`src/rtl/alu_cmd_sequencer.sv`:
```
// Command FIFO and single-issue sequencer in front of the clocked sign-magnitude ALU.
// Traps illegal opcodes locally and returns results in acceptance order.
module alu_cmd_sequencer #(
   parameter int unsigned DEPTH   = 4,
   parameter int unsigned ALU_LAT = 2
) (
   input  logic        clk,
   input  logic        rst,
   input  logic        cmd_valid,
   output logic        cmd_ready,
   input  logic [4:0]  cmd_op,
   input  logic [31:0] cmd_a,
   input  logic [31:0] cmd_b,
   output logic [31:0] A,
   output logic [31:0] B,
   output logic [4:0]  ALU_CONTROL,
   input  logic [31:0] alu_y,
   input  logic        alu_z,
   input  logic        alu_v,
   input  logic        alu_n,
   input  logic        alu_c,
   output logic        res_valid,
   input  logic        res_ready,
   output logic [31:0] res_y,
   output logic [3:0]  res_flags,
   output logic [4:0]  res_op,
   output logic        res_err,
   output logic        busy
);

   localparam int unsigned PtrW = $clog2(DEPTH);
   localparam int unsigned CntW = (ALU_LAT > 1) ? $clog2(ALU_LAT) : 1;
   localparam logic [CntW-1:0] CntInit = CntW'(ALU_LAT - 1);
   localparam logic [PtrW:0]   CountFull = (PtrW + 1)'(DEPTH);

   typedef enum logic [1:0] {StIdle, StWait, StHold} state_e;

   state_e state_q, state_d;

   logic [4:0]  mem_op_q [DEPTH];
   logic [31:0] mem_a_q  [DEPTH];
   logic [31:0] mem_b_q  [DEPTH];

   logic [PtrW-1:0] wr_ptr_q, wr_ptr_d;
   logic [PtrW-1:0] rd_ptr_q, rd_ptr_d;
   logic [PtrW:0]   count_q, count_d;

   logic [CntW-1:0] cnt_q, cnt_d;
   logic [31:0]     a_q, a_d, b_q, b_d;
   logic [4:0]      ctl_q, ctl_d;
   logic [31:0]     res_y_q, res_y_d;
   logic [3:0]      res_flags_q, res_flags_d;
   logic [4:0]      res_op_q, res_op_d;
   logic            res_err_q, res_err_d;
   logic            res_valid_q, res_valid_d;

   logic        empty, full, push, pop, head_legal;
   logic [4:0]  head_op;
   logic [31:0] head_a, head_b;

   function automatic logic op_legal(input logic [4:0] op);
      logic ok;
      case (op[4:3])
         2'b00:   ok = (op[2] == 1'b0);
         2'b01:   ok = (op[2:0] <= 3'd5);
         2'b10:   ok = (op[2:0] <= 3'd2);
         default: ok = (op[2] == 1'b0);
      endcase
      return ok;
   endfunction

   assign empty      = (count_q == '0);
   assign full       = (count_q == CountFull);
   assign cmd_ready  = !full && !rst;
   assign push       = cmd_valid && cmd_ready;
   assign pop        = (state_q == StIdle) && !empty;
   assign head_op    = mem_op_q[rd_ptr_q];
   assign head_a     = mem_a_q[rd_ptr_q];
   assign head_b     = mem_b_q[rd_ptr_q];
   assign head_legal = op_legal(head_op);

   // FIFO storage carries no reset; occupancy alone defines validity.
   always_ff @(posedge clk) begin
      if (push) begin
         mem_op_q[wr_ptr_q] <= cmd_op;
         mem_a_q[wr_ptr_q]  <= cmd_a;
         mem_b_q[wr_ptr_q]  <= cmd_b;
      end
   end

   always_comb begin
      wr_ptr_d = wr_ptr_q;
      rd_ptr_d = rd_ptr_q;
      count_d  = count_q;
      if (push) wr_ptr_d = wr_ptr_q + PtrW'(1);
      if (pop)  rd_ptr_d = rd_ptr_q + PtrW'(1);
      case ({push, pop})
         2'b10:   count_d = count_q + (PtrW + 1)'(1);
         2'b01:   count_d = count_q - (PtrW + 1)'(1);
         default: count_d = count_q;
      endcase
   end

   always_ff @(posedge clk) begin
      if (rst) begin
         wr_ptr_q <= '0;
         rd_ptr_q <= '0;
         count_q  <= '0;
      end else begin
         wr_ptr_q <= wr_ptr_d;
         rd_ptr_q <= rd_ptr_d;
         count_q  <= count_d;
      end
   end

   always_ff @(posedge clk) begin
      if (rst) state_q <= StIdle;
      else     state_q <= state_d;
   end

   always_comb begin
      state_d = state_q;
      unique case (state_q)
         StIdle:  if (!empty) state_d = head_legal ? StWait : StHold;
         StWait:  if (cnt_q == '0) state_d = StHold;
         StHold:  if (res_ready) state_d = StIdle;
         default: state_d = StIdle;
      endcase
   end

   always_comb begin
      cnt_d       = cnt_q;
      a_d         = a_q;
      b_d         = b_q;
      ctl_d       = ctl_q;
      res_y_d     = res_y_q;
      res_flags_d = res_flags_q;
      res_op_d    = res_op_q;
      res_err_d   = res_err_q;
      res_valid_d = res_valid_q;
      unique case (state_q)
         StIdle: begin
            if (!empty) begin
               if (head_legal) begin
                  a_d   = head_a;
                  b_d   = head_b;
                  ctl_d = head_op;
                  cnt_d = CntInit;
               end else begin
                  // Trapped: the ALU never sees this opcode.
                  res_y_d     = '0;
                  res_flags_d = '0;
                  res_err_d   = 1'b1;
                  res_op_d    = head_op;
                  res_valid_d = 1'b1;
               end
            end
         end
         StWait: begin
            if (cnt_q == '0) begin
               res_y_d     = alu_y;
               res_flags_d = {alu_z, alu_v, alu_n, alu_c};
               res_err_d   = 1'b0;
               res_op_d    = ctl_q;
               res_valid_d = 1'b1;
            end else begin
               cnt_d = cnt_q - CntW'(1);
            end
         end
         StHold: begin
            if (res_ready) res_valid_d = 1'b0;
         end
         default: ;
      endcase
   end

   always_ff @(posedge clk) begin
      if (rst) begin
         cnt_q       <= '0;
         a_q         <= '0;
         b_q         <= '0;
         ctl_q       <= '0;
         res_y_q     <= '0;
         res_flags_q <= '0;
         res_op_q    <= '0;
         res_err_q   <= 1'b0;
         res_valid_q <= 1'b0;
      end else begin
         cnt_q       <= cnt_d;
         a_q         <= a_d;
         b_q         <= b_d;
         ctl_q       <= ctl_d;
         res_y_q     <= res_y_d;
         res_flags_q <= res_flags_d;
         res_op_q    <= res_op_d;
         res_err_q   <= res_err_d;
         res_valid_q <= res_valid_d;
      end
   end

   assign A           = a_q;
   assign B           = b_q;
   assign ALU_CONTROL = ctl_q;
   assign res_y       = res_y_q;
   assign res_flags   = res_flags_q;
   assign res_op      = res_op_q;
   assign res_err     = res_err_q;
   assign res_valid   = res_valid_q;
   assign busy        = !empty || (state_q != StIdle);

endmodule

```
`config.mk`:
```
export PLATFORM = ihp-sg13g2
export DESIGN_NAME = alu_cmd_sequencer
export DESIGN_NICKNAME = d
export VERILOG_FILES = /design/src/rtl/alu_cmd_sequencer.sv
export SDC_FILE = /design/constraint.sdc
export NUM_CORES = 1
export LEC_CHECK = 0
export BUFFER_PORTS_ARGS = -buffer_cell sg13g2_buf_2
export CORE_UTILIZATION = 40
export DETAILED_ROUTE_END_ITERATION = 10
export GPL_ROUTABILITY_DRIVEN = 0
export SLEW_MARGIN = 5
export SYNTH_ARGS = -nofsm -noshare
export SYNTH_HDL_FRONTEND = slang
export SYNTH_SLANG_ARGS = --single-unit
```
`constraint.sdc`:
```
create_clock -name clk -period 1.7 [get_ports clk]
set_clock_uncertainty 0.05 [all_clocks]
set_input_delay 0.085 -clock clk [delete_from_list [all_inputs] [get_ports clk]]
set_output_delay 0.085 -clock clk [all_outputs]
set_load 0.01 [all_outputs]
```
==> results.md, run 1 <==
- Status: completed
- Layout net count: 2322
- Startpoint type of the worst setup path: flip-flop
- Count of final setup violators: 0
- Fin crit share: 0.914
- Worst Path Required: 1.82 ns
- Slew Viols, Final: 0
- Fraction of final layout cells with drive strength greater than 1: 0.160
- All-layer global routing usage: 0.0769
- Peak per-stage delay on the critical path: 0.23 ns
- Max-cap violations: 0
- Area leader, netlist: sg13g2_dfrbpq_1
- Number of diodes: 0
- Vias per std cell: 5.42
- Drt pass-1 iters: 4
- Maximum number of pins on one net before global-route repair: 9
- Leftover overflow at the end of global routing: 0
- Clk slew on worst S/H paths: 0.03 ns
- Yosys warns: 1
- Hold Path Class: input port to flip-flop
- Hold Vio Cnt, Final: 0
- Syn-to-layout area delta: 29.0%
- Post-synthesis sequential element count: 400
- Number of ports placed on the die boundary: 223
- Worst Path Arrival: 1.67 ns
- Total buffers and inverters traversed by the critical path: 5
- Total clock buffers created by CTS: 59
- Cell area after synthesis: 33800 µm²
- Initial core utilization: 0.406
- Critical-path maximum fanout: 8
- Post-route cell area: 43700 µm²
- Number of well-tap cells placed: 0
- Post-synthesis sequential area ratio: 0.579
- Number of cells produced by synthesis: 1373
- Residual antenna-violating net count after detailed routing: 0
- Worst slew pin tran: 0.315 ns
- Detailed-placement wirelength estimate: 47200 µm
- Avg Synthesized Cell Area: 24.6 µm²
- Cell-internal power: 25300 µW
- Number of buffers on the longest clock path: 3
- CTS tree: built
- Number of DRC violations after detailed routing: 0
- Summed negative setup slack over all endpoints: 0 ns
- Core Region: 83400 µm²
- Power Total: 32000 µW
- Routed via count: 12026
- Post-placement cell count: 2044
- Post-DR wirelength/cell: 28.3 µm
- Clock Tree Root: sg13g2_buf_16
- Comb pwr share: 0.227
- Count of placed standard cells in the final layout, fillers left out: 2217
- Placed cell area: 38900 µm²
- Leading register cell type out of synthesis: sg13g2_dfrbpq_1
- Insertion delay of the later-clocked pin in the worst-skew pair: 0.29 ns
- Clock group share of total power: 0.261
- Peak supply drop: 10.3 mV
- Count of different cell masters after synthesis: 31
- CTS H-Tree Depth: 3
- Crit path kind: flip-flop to flip-flop
- Largest delay contributor family on the critical path: buffers and inverters
- CP cell instances: buf_8, mux4_1, buf_1, and2_1, a221oi_1, buf_2, nand2_2, buf_4, buf_4, mux2_1
- Fill cells: 4370
- Kind of end point of the critical path: flip-flop
- Overall routed net length: 62800 µm
- RSZ-0062 raised after global routing: false
- Fraction of power spent switching nets: 0.209
- Site row count: 76
- Net Switching: 6690 µW
- Total number of clock tree sinks: 400
- Max Fclk: 0.644 GHz
- Height of the chip: 326 µm
- Critical path's slowest cell: sg13g2_mux4_1
- Port-buffer cells: 222
- Number of antenna violations at the first check in global routing: 0
- Wire length of the first global-routing pass: 96600 µm
- Leakage component of the power: 2.82 µW
- Most frequent CP cell: sg13g2_buf_4
- Synth top area share: 0.579
- Pins over their fanout limit: 0
- Pwr Density: 732 nW/µm²
- Relative slew margins: 0.875
- DR iter-0 viols: 397
- Overall die area: 106000 µm²
- Via count of the first global-routing pass: 13416
- DIE WIDTH: 326 µm
- Seq pwr share: 0.512
- Main area contributors after synthesis: sg13g2_dfrbpq_1 (58%), sg13g2_mux2_1 (19%), sg13g2_mux4_1 (7.8%)
- Final worst path period need: 1.55 ns
==> layout by cell type, fill, tap and decap left out, types with 11 or more instances in the layout <==
master,count
sg13g2_a21oi_1,91
sg13g2_and2_1,12
sg13g2_buf_1,108
sg13g2_buf_16,65
sg13g2_buf_2,256
sg13g2_buf_4,19
sg13g2_buf_8,11
sg13g2_dfrbpq_1,400
sg13g2_dlygate4sd3_1,107
sg13g2_inv_1,46
sg13g2_mux2_1,351
sg13g2_mux4_1,69
sg13g2_nor2_1,11
sg13g2_nor2b_1,140
sg13g2_nor3_1,41
sg13g2_o21ai_1,39
sg13g2_tiehi,400
==> path summary, 6_finish.rpt <==
kind	to	slack (ns)	depth (start not counted)	start
worst max-delay path	A[6]	0.15	10	flip-flop
worst min-delay path	A[27]	0.13	4	rst
worst max register to register	A[6]	0.15	10	flip-flop
worst min register to register	res_y[27]	0.23	2	res_y[27]
==> power groups by stage <==
stage               Clock (µW)  Sequential (µW)  Combinational [µW]
floorplan                    0            16300                5520
global placement             0            16500                6920
detailed placement           0            16500                7030
CTS                       8470            16400                7250
global route              8800            16600                7890
finish                    8360            16400                7260
==> synth_stat cells (8+ instances only) <==
library cell,count
sg13g2_nand2_1,10
sg13g2_a21oi_1,91
sg13g2_nor2b_1,141
sg13g2_dfrbpq_1,400
sg13g2_buf_1,59
sg13g2_buf_16,8
sg13g2_nor2_1,11
sg13g2_inv_1,46
sg13g2_buf_2,36
sg13g2_o21ai_1,39
sg13g2_and2_1,12
sg13g2_mux4_1,69
sg13g2_mux2_1,351
sg13g2_nor3_1,41
sg13g2_buf_4,14
==> logic make-up (layout without fill, tap and decap cells) <==
family / after synthesis / after routing / share of synthesized area
muxes: 420 / 420 / 0.266
other: 1 / 400 / 0.000214
buffers and inverters: 167 / 612 / 0.0492
DFF: 400 / 400 / 0.579
AOI/OAI and AO/OA: 146 / 146 / 0.0410
xor gates and xnor gates: 4 / 4 / 0.00172
and+or+nand+nor: 235 / 235 / 0.0629
==> state kept, by name (all words and copies together), names as in the netlist, named ones only <==
register	flops
A	32
ALU_CONTROL	5
B	32
cnt_q	1
count_q	3
mem_a_q	128
mem_b_q	128
mem_op_q	20
rd_ptr_q	2
res_err	1
res_flags	4
res_op	5
res_valid	1
res_y	32
state_q	2
wr_ptr_q	2
==> through the flow <==
stage                     setup slack (ns)  hold slack (ns)   util
after floorplan                      0.227            0.156      -
after global placement              0.0351            0.230  0.467
after detailed placement           0.00531            0.229  0.467
after CTS                           0.0578           0.0994  0.523
after global routing               0.00164            0.120  0.523
final                                0.147            0.133  0.523
==> tightest hold or removal path, stage by stage <==
cell            delay, ns
sg13g2_buf_2         0.10
sg13g2_buf_8         0.11
sg13g2_nor2b_1       0.04
sg13g2_mux2_1        0.10
==> area by class of cell <==
type	instances	area, µm²	area share
flip-flops and latches	400	19600	0.449
multi-input cells	805	12600	0.288
repair buffers	501	5390	0.123
clock buffers	65	2950	0.0675
tie cells	400	2900	0.0665
inverters	46	250	0.00573
==> repair_timing <==
item	4_1_cts	5_1_grt
setup endpoints to repair	4	43
setup buffers	1	0
gates resized for setup	0	7
pin swaps	1	0
hold endpoints to repair	315	0
hold buffers	107	0
==> routing by layer <==
layer,wire [µm],GRT usage
Metal3,29400,0.130
Metal4,315,0.000680
Metal2,33100,0.181
Metal5,6,0
(Power assumes the default switching activity.)
==> run 2, diff against run 1 <==
==> constraint.sdc (replaced) <==
create_clock -name clk -period 1.7 [get_ports clk]
set_clock_uncertainty 0.05 [all_clocks]
set_input_delay 0.255 -clock clk [delete_from_list [all_inputs] [get_ports clk]]
set_output_delay 0.255 -clock clk [all_outputs]
set_load 0.01 [all_outputs]
==> results.md, run 2 (same netlist as run 1, synthesis figures left out) <==
- Worst Path Required: 1.80 ns
- Max Fclk: 0.609 GHz
- Final worst path period need: 1.64 ns
- Post-Place Setup Slack: -0.0827 ns
- Status: completed
- Slew Viols, Final: 0
- Total clock buffers created by CTS: 59
- Crit path kind: flip-flop to flip-flop
- Maximum number of pins on one net before global-route repair: 9
- Kind of end point of the critical path: flip-flop
- Residual antenna-violating net count after detailed routing: 0
- Worst Path Arrival: 1.74 ns
- Wire length of the first global-routing pass: 96200 µm
- Fill cells: 4514
- RSZ-0062 raised after global routing: true
- Critical-path maximum fanout: 8
- Total number of clock tree sinks: 400
- Leftover overflow at the end of global routing: 0
- Overall die area: 106000 µm²
- Clk slew on worst S/H paths: 0.03 ns
- Worst slew pin tran: 0.305 ns
- Post-DR wirelength/cell: 29.7 µm
- Number of buffers on the longest clock path: 3
- Clock Tree Root: sg13g2_buf_16
- Peak supply drop: 8.02 mV
- Most common cell after layout, fill and taps aside: sg13g2_tiehi
- Leakage component of the power: 2.87 µW
- Number of DRC violations after detailed routing: 0
- All-layer global routing usage: 0.0772
- Relative slew margins: 0.878
- Highest-count cells in the layout ignoring fill and taps: sg13g2_tiehi (400), sg13g2_dfrbpq_1 (399), sg13g2_mux2_1 (351)
- Pwr Density: 762 nW/µm²
- Fin crit share: 0.966
- Via count of the first global-routing pass: 13005
- Smallest setup slack after layout: 0.0585 ns
- Number of well-tap cells placed: 0
- Number of diodes: 0
- Hold Vio Cnt, Final: 0
- Max-cap violations: 0
- Insertion delay of the later-clocked pin in the worst-skew pair: 0.29 ns
- Count of final setup violators: 0
- Core Region: 83400 µm²
- CTS H-Tree Depth: 3
- Routed via count: 11842
- Fraction of final layout cells with drive strength greater than 1: 0.166
- Detailed-placement wirelength estimate: 48400 µm
- Number of ports placed on the die boundary: 223
- Number of cells on the worst hold path: 3
- Post-placement cell count: 2053
- Post-CTS Hold Buffers: 0
- Largest registers ranked by flip-flop count: mem_a_q: 128 flops, mem_b_q: 128 flops
- Layout net count: 2241
- Drt pass-1 iters: 6
- Overall routed net length: 63400 µm
- Depth of the worst register-to-register path: 9
- Startpoint type of the worst setup path: flip-flop
- CTS tree: built
- Count of placed standard cells in the final layout, fillers left out: 2136
- DR iter-0 viols: 447
- Site row count: 76
- Syn-to-layout area delta: 24.6%
- Flop-to-flop setup slack: 0.06 ns
- Height of the chip: 326 µm
- Vias per std cell: 5.54
- Final Hold Slack: 0.118 ns
- DIE WIDTH: 326 µm
- Port-buffer cells: 222
- Initial core utilization: 0.406
- Number of antenna violations at the first check in global routing: 0
- Pins over their fanout limit: 0
- Hold Path Class: input port to flip-flop
==> run 2: cell count changes in the layout (fill, tap and decap cells not counted), sizes merged <==
cell         delta
buf            +26
dlygate4sd3   -107
==> run 2: where the power goes <==
group          internal (µW)  switching (µW)
Combinational           4220            3150
Sequential             15600             803
Clock                   5550            2840
==> run 2: final cells by class <==
type | instances | area [µm²] | area share
tie cells | 400 | 2900 | 0.0688
repair buffers | 420 | 3900 | 0.0924
clock buffers | 65 | 2950 | 0.0699
multi-input cells | 805 | 12600 | 0.298
inverters | 46 | 250 | 0.00594
flip-flops and latches | 400 | 19600 | 0.465
==> run 2: worst max-delay path, stage by stage, from the launching register on <==
cell and delay, ns:
sg13g2_dfrbpq_2 0.24, sg13g2_buf_2 0.11, sg13g2_mux4_1 0.24, sg13g2_and2_1 0.10, sg13g2_a221oi_1 0.12, sg13g2_buf_2 0.13, sg13g2_buf_2 0.14, sg13g2_buf_2 0.15
sg13g2_a21oi_1 0.09, sg13g2_nor3_1 0.12
==> run 2: metal layers <==
layer / track usage / vias up / wire length [µm]
Metal1: - / 6393 / -
Metal2: 0.180 / 5356 / 33000
Metal3: 0.133 / 93 / 30000
Metal4: 0.000240 / 0 / 385
Metal5: 0 / - / 0
==> run 2: through the flow <==
step	cell area, µm²	setup TNS (ns)	utilization	power, µW
6_report	42200	0	0.506	32100
5_1_grt	42200	-0.152	0.506	33400
4_1_cts	41900	0	0.502	32100
3_5_place_dp	39000	-3.39	0.467	23600
3_3_place_gp	39000	-1.82	0.467	23400
2_1_floorplan	36700	0	-	21800
==> run 2: timing repair <==
action | 4_1_cts | 5_1_grt
cloned | 0 | 0
pin swaps | 0 | 4
setup buffers | 0 | 18
endpoints found under the hold margin | 0 | 0
gates resized for setup | 4 | 16
setup endpoints to repair | 89 | 98
==> run 2: path summary, 6_finish.rpt <==
check | start | endpoint
worst min-delay path | alu_y[9] | res_y[9]
worst max-delay path | flip-flop | res_flags[0]
worst max register to register | flip-flop | res_flags[0]
worst min register to register | res_y[9] | res_y[9]
==> run 3, diff against run 2 <==
- CELL_PAD_IN_SITES_DETAIL_PLACEMENT: default -> 2
- CELL_PAD_IN_SITES_GLOBAL_PLACEMENT: default -> 2
- PLACE_DENSITY_LB_ADDON: default -> 0.1
==> results.md, run 3 (same netlist as run 1, synthesis figures left out) <==
- Hold Path Class: input port to flip-flop
- Syn-to-layout area delta: 24.9%
- Detailed-placement wirelength estimate: 52100 µm
- Max-cap violations: 0
- Hold Vio Cnt, Final: 0
- Number of antenna violations at the first check in global routing: 0
- Overall die area: 106000 µm²
- Insertion delay of the later-clocked pin in the worst-skew pair: 0.29 ns
- Fill cells: 4817
- Number of buffers on the longest clock path: 3
- Number of diodes: 0
- Number of well-tap cells placed: 0
- Peak supply drop: 23.5 mV
- Hold path startpoint: alu_y[7]
- Post-placement cell count: 2041
- CP cell instances: buf_8, mux4_1, and2_2, a221oi_1, buf_2, nand2_2, buf_8, buf_8, mux2_1
- Count of placed standard cells in the final layout, fillers left out: 2126
- Overall routed net length: 67400 µm
- All-layer global routing usage: 0.0827
- RSZ-0062 raised after global routing: true
- Core Region: 83400 µm²
- Critical path's slowest cell: sg13g2_mux4_1
- Pwr Density: 770 nW/µm²
- Max Fclk: 0.612 GHz
- Total clock buffers created by CTS: 59
- Crit path kind: flip-flop to flip-flop
- Drt pass-1 iters: 4
- Site row count: 76
- Worst slew pin tran: 0.300 ns
- Height of the chip: 326 µm
- Most frequent CP cell: sg13g2_buf_8
- Worst Path Arrival: 1.75 ns
- Total number of clock tree sinks: 400
- Final Util: 0.507
- Leakage component of the power: 2.83 µW
- Clock Tree Root: sg13g2_buf_16
- Worst r2r dst: A[16]
- Peak per-stage delay on the critical path: 0.24 ns
- CTS H-Tree Depth: 3
- Relative slew margins: 0.880
- Leftover overflow at the end of global routing: 0
- Critical-path maximum fanout: 8
- Via count of the first global-routing pass: 13801
- Number of ports placed on the die boundary: 223
- Largest registers ranked by flip-flop count: mem_a_q: 128 flops, mem_b_q: 128 flops
- Smallest setup slack after layout: 0.0656 ns
- DR iter-0 viols: 365
- Post-DR wirelength/cell: 31.7 µm
- Worst Path Required: 1.82 ns
- CTS tree: built
- Routed via count: 11829
- Layout net count: 2231
- Largest delay contributor family on the critical path: buffers and inverters
- Status: completed
- Fraction of final layout cells with drive strength greater than 1: 0.172
- Wire length of the first global-routing pass: 104000 µm
- Slew Viols, Final: 0
- Residual antenna-violating net count after detailed routing: 0
- Fin crit share: 0.961
- Post-CTS Hold Buffers: 0
- Maximum number of pins on one net before global-route repair: 9
- Depth of the worst register-to-register path: 9
- Final worst path period need: 1.63 ns
- Post-Place Setup Slack: -0.0192 ns
- Port-buffer cells: 222
- Most common cell after layout, fill and taps aside: sg13g2_tiehi
- Pins over their fanout limit: 0
- Count of final setup violators: 0
- Flop-to-flop setup slack: 0.07 ns
- Total buffers and inverters traversed by the critical path: 4
- Vias per std cell: 5.56
- DIE WIDTH: 326 µm
- Clk slew on worst S/H paths: 0.03 ns
- Number of DRC violations after detailed routing: 0
- Number of cells on the worst hold path: 3
- Startpoint type of the worst setup path: flip-flop
- Endpoint with the worst hold slack: res_y[7]
- Highest-count cells in the layout ignoring fill and taps: sg13g2_tiehi (400), sg13g2_dfrbpq_1 (399), sg13g2_mux2_1 (351)
- Initial core utilization: 0.406
- Kind of end point of the critical path: flip-flop
## run 3: worst reg2reg max path, stage by stage (launching register included)
cell,delay [ns]
sg13g2_dfrbpq_2,0.18
sg13g2_buf_8,0.09
sg13g2_mux4_1,0.25
sg13g2_and2_2,0.11
sg13g2_a221oi_1,0.20
sg13g2_buf_2,0.14
sg13g2_nand2_2,0.12
sg13g2_buf_8,0.14
sg13g2_buf_8,0.10
sg13g2_mux2_1,0.13
## run 3: repair_timing
action | 4_1_cts | 5_1_grt
endpoints found under the setup margin | 55 | 96
pin swaps | 1 | 1
setup buffers | 5 | 15
gates resized for setup | 2 | 26
## run 3: worst max-delay path by stage
stage                          from             end  slack (ns)  cells past startpoint
final                     flip-flop           A[16]        0.07                      9
after global routing      flip-flop           B[21]       -0.07                     10
after CTS                 flip-flop           A[16]      0.0007                      9
after detailed placement  flip-flop            B[0]       -0.02                      9
after global placement    flip-flop           A[12]        0.02                      9
after floorplan           flip-flop  ALU_CONTROL[0]        0.23                     10
## run 3: power by group
part,switching [µW],internal [µW]
Combinational,3310,4470
Clock,2850,5550
Sequential,811,15600
Total,6970,25600
## run 3: routing by layer
metal	global-route usage	part of all wire	routed length, µm
Metal5	0	0	0
Metal3	0.136	0.46	30800
Metal4	0	0.0032	215
Metal2	0.200	0.54	36400
## run 3: cell type report
type,instances,area [µm²],share of cell area
Clock buffer,65,2950,0.0697
Inverter,46,250,0.00592
Sequential cell,400,19600,0.464
Multi-Input combinational cell,805,12600,0.298
Timing Repair Buffer,410,4000,0.0945
Tie cell,400,2900,0.0687
## run 3: per-stage QoR
step                total power [µW]  area [µm²]  hold slack [ns]  setup TNS [ns]
CTS                            32400       41900           0.0574               0
global route                   33900       42300           0.0579           -3.23
floorplan                      21800       36700            0.234               0
finish                         32600       42300            0.111               0
global placement               23700       39000            0.227               0
detailed placement             23900       39000            0.230          -0.240
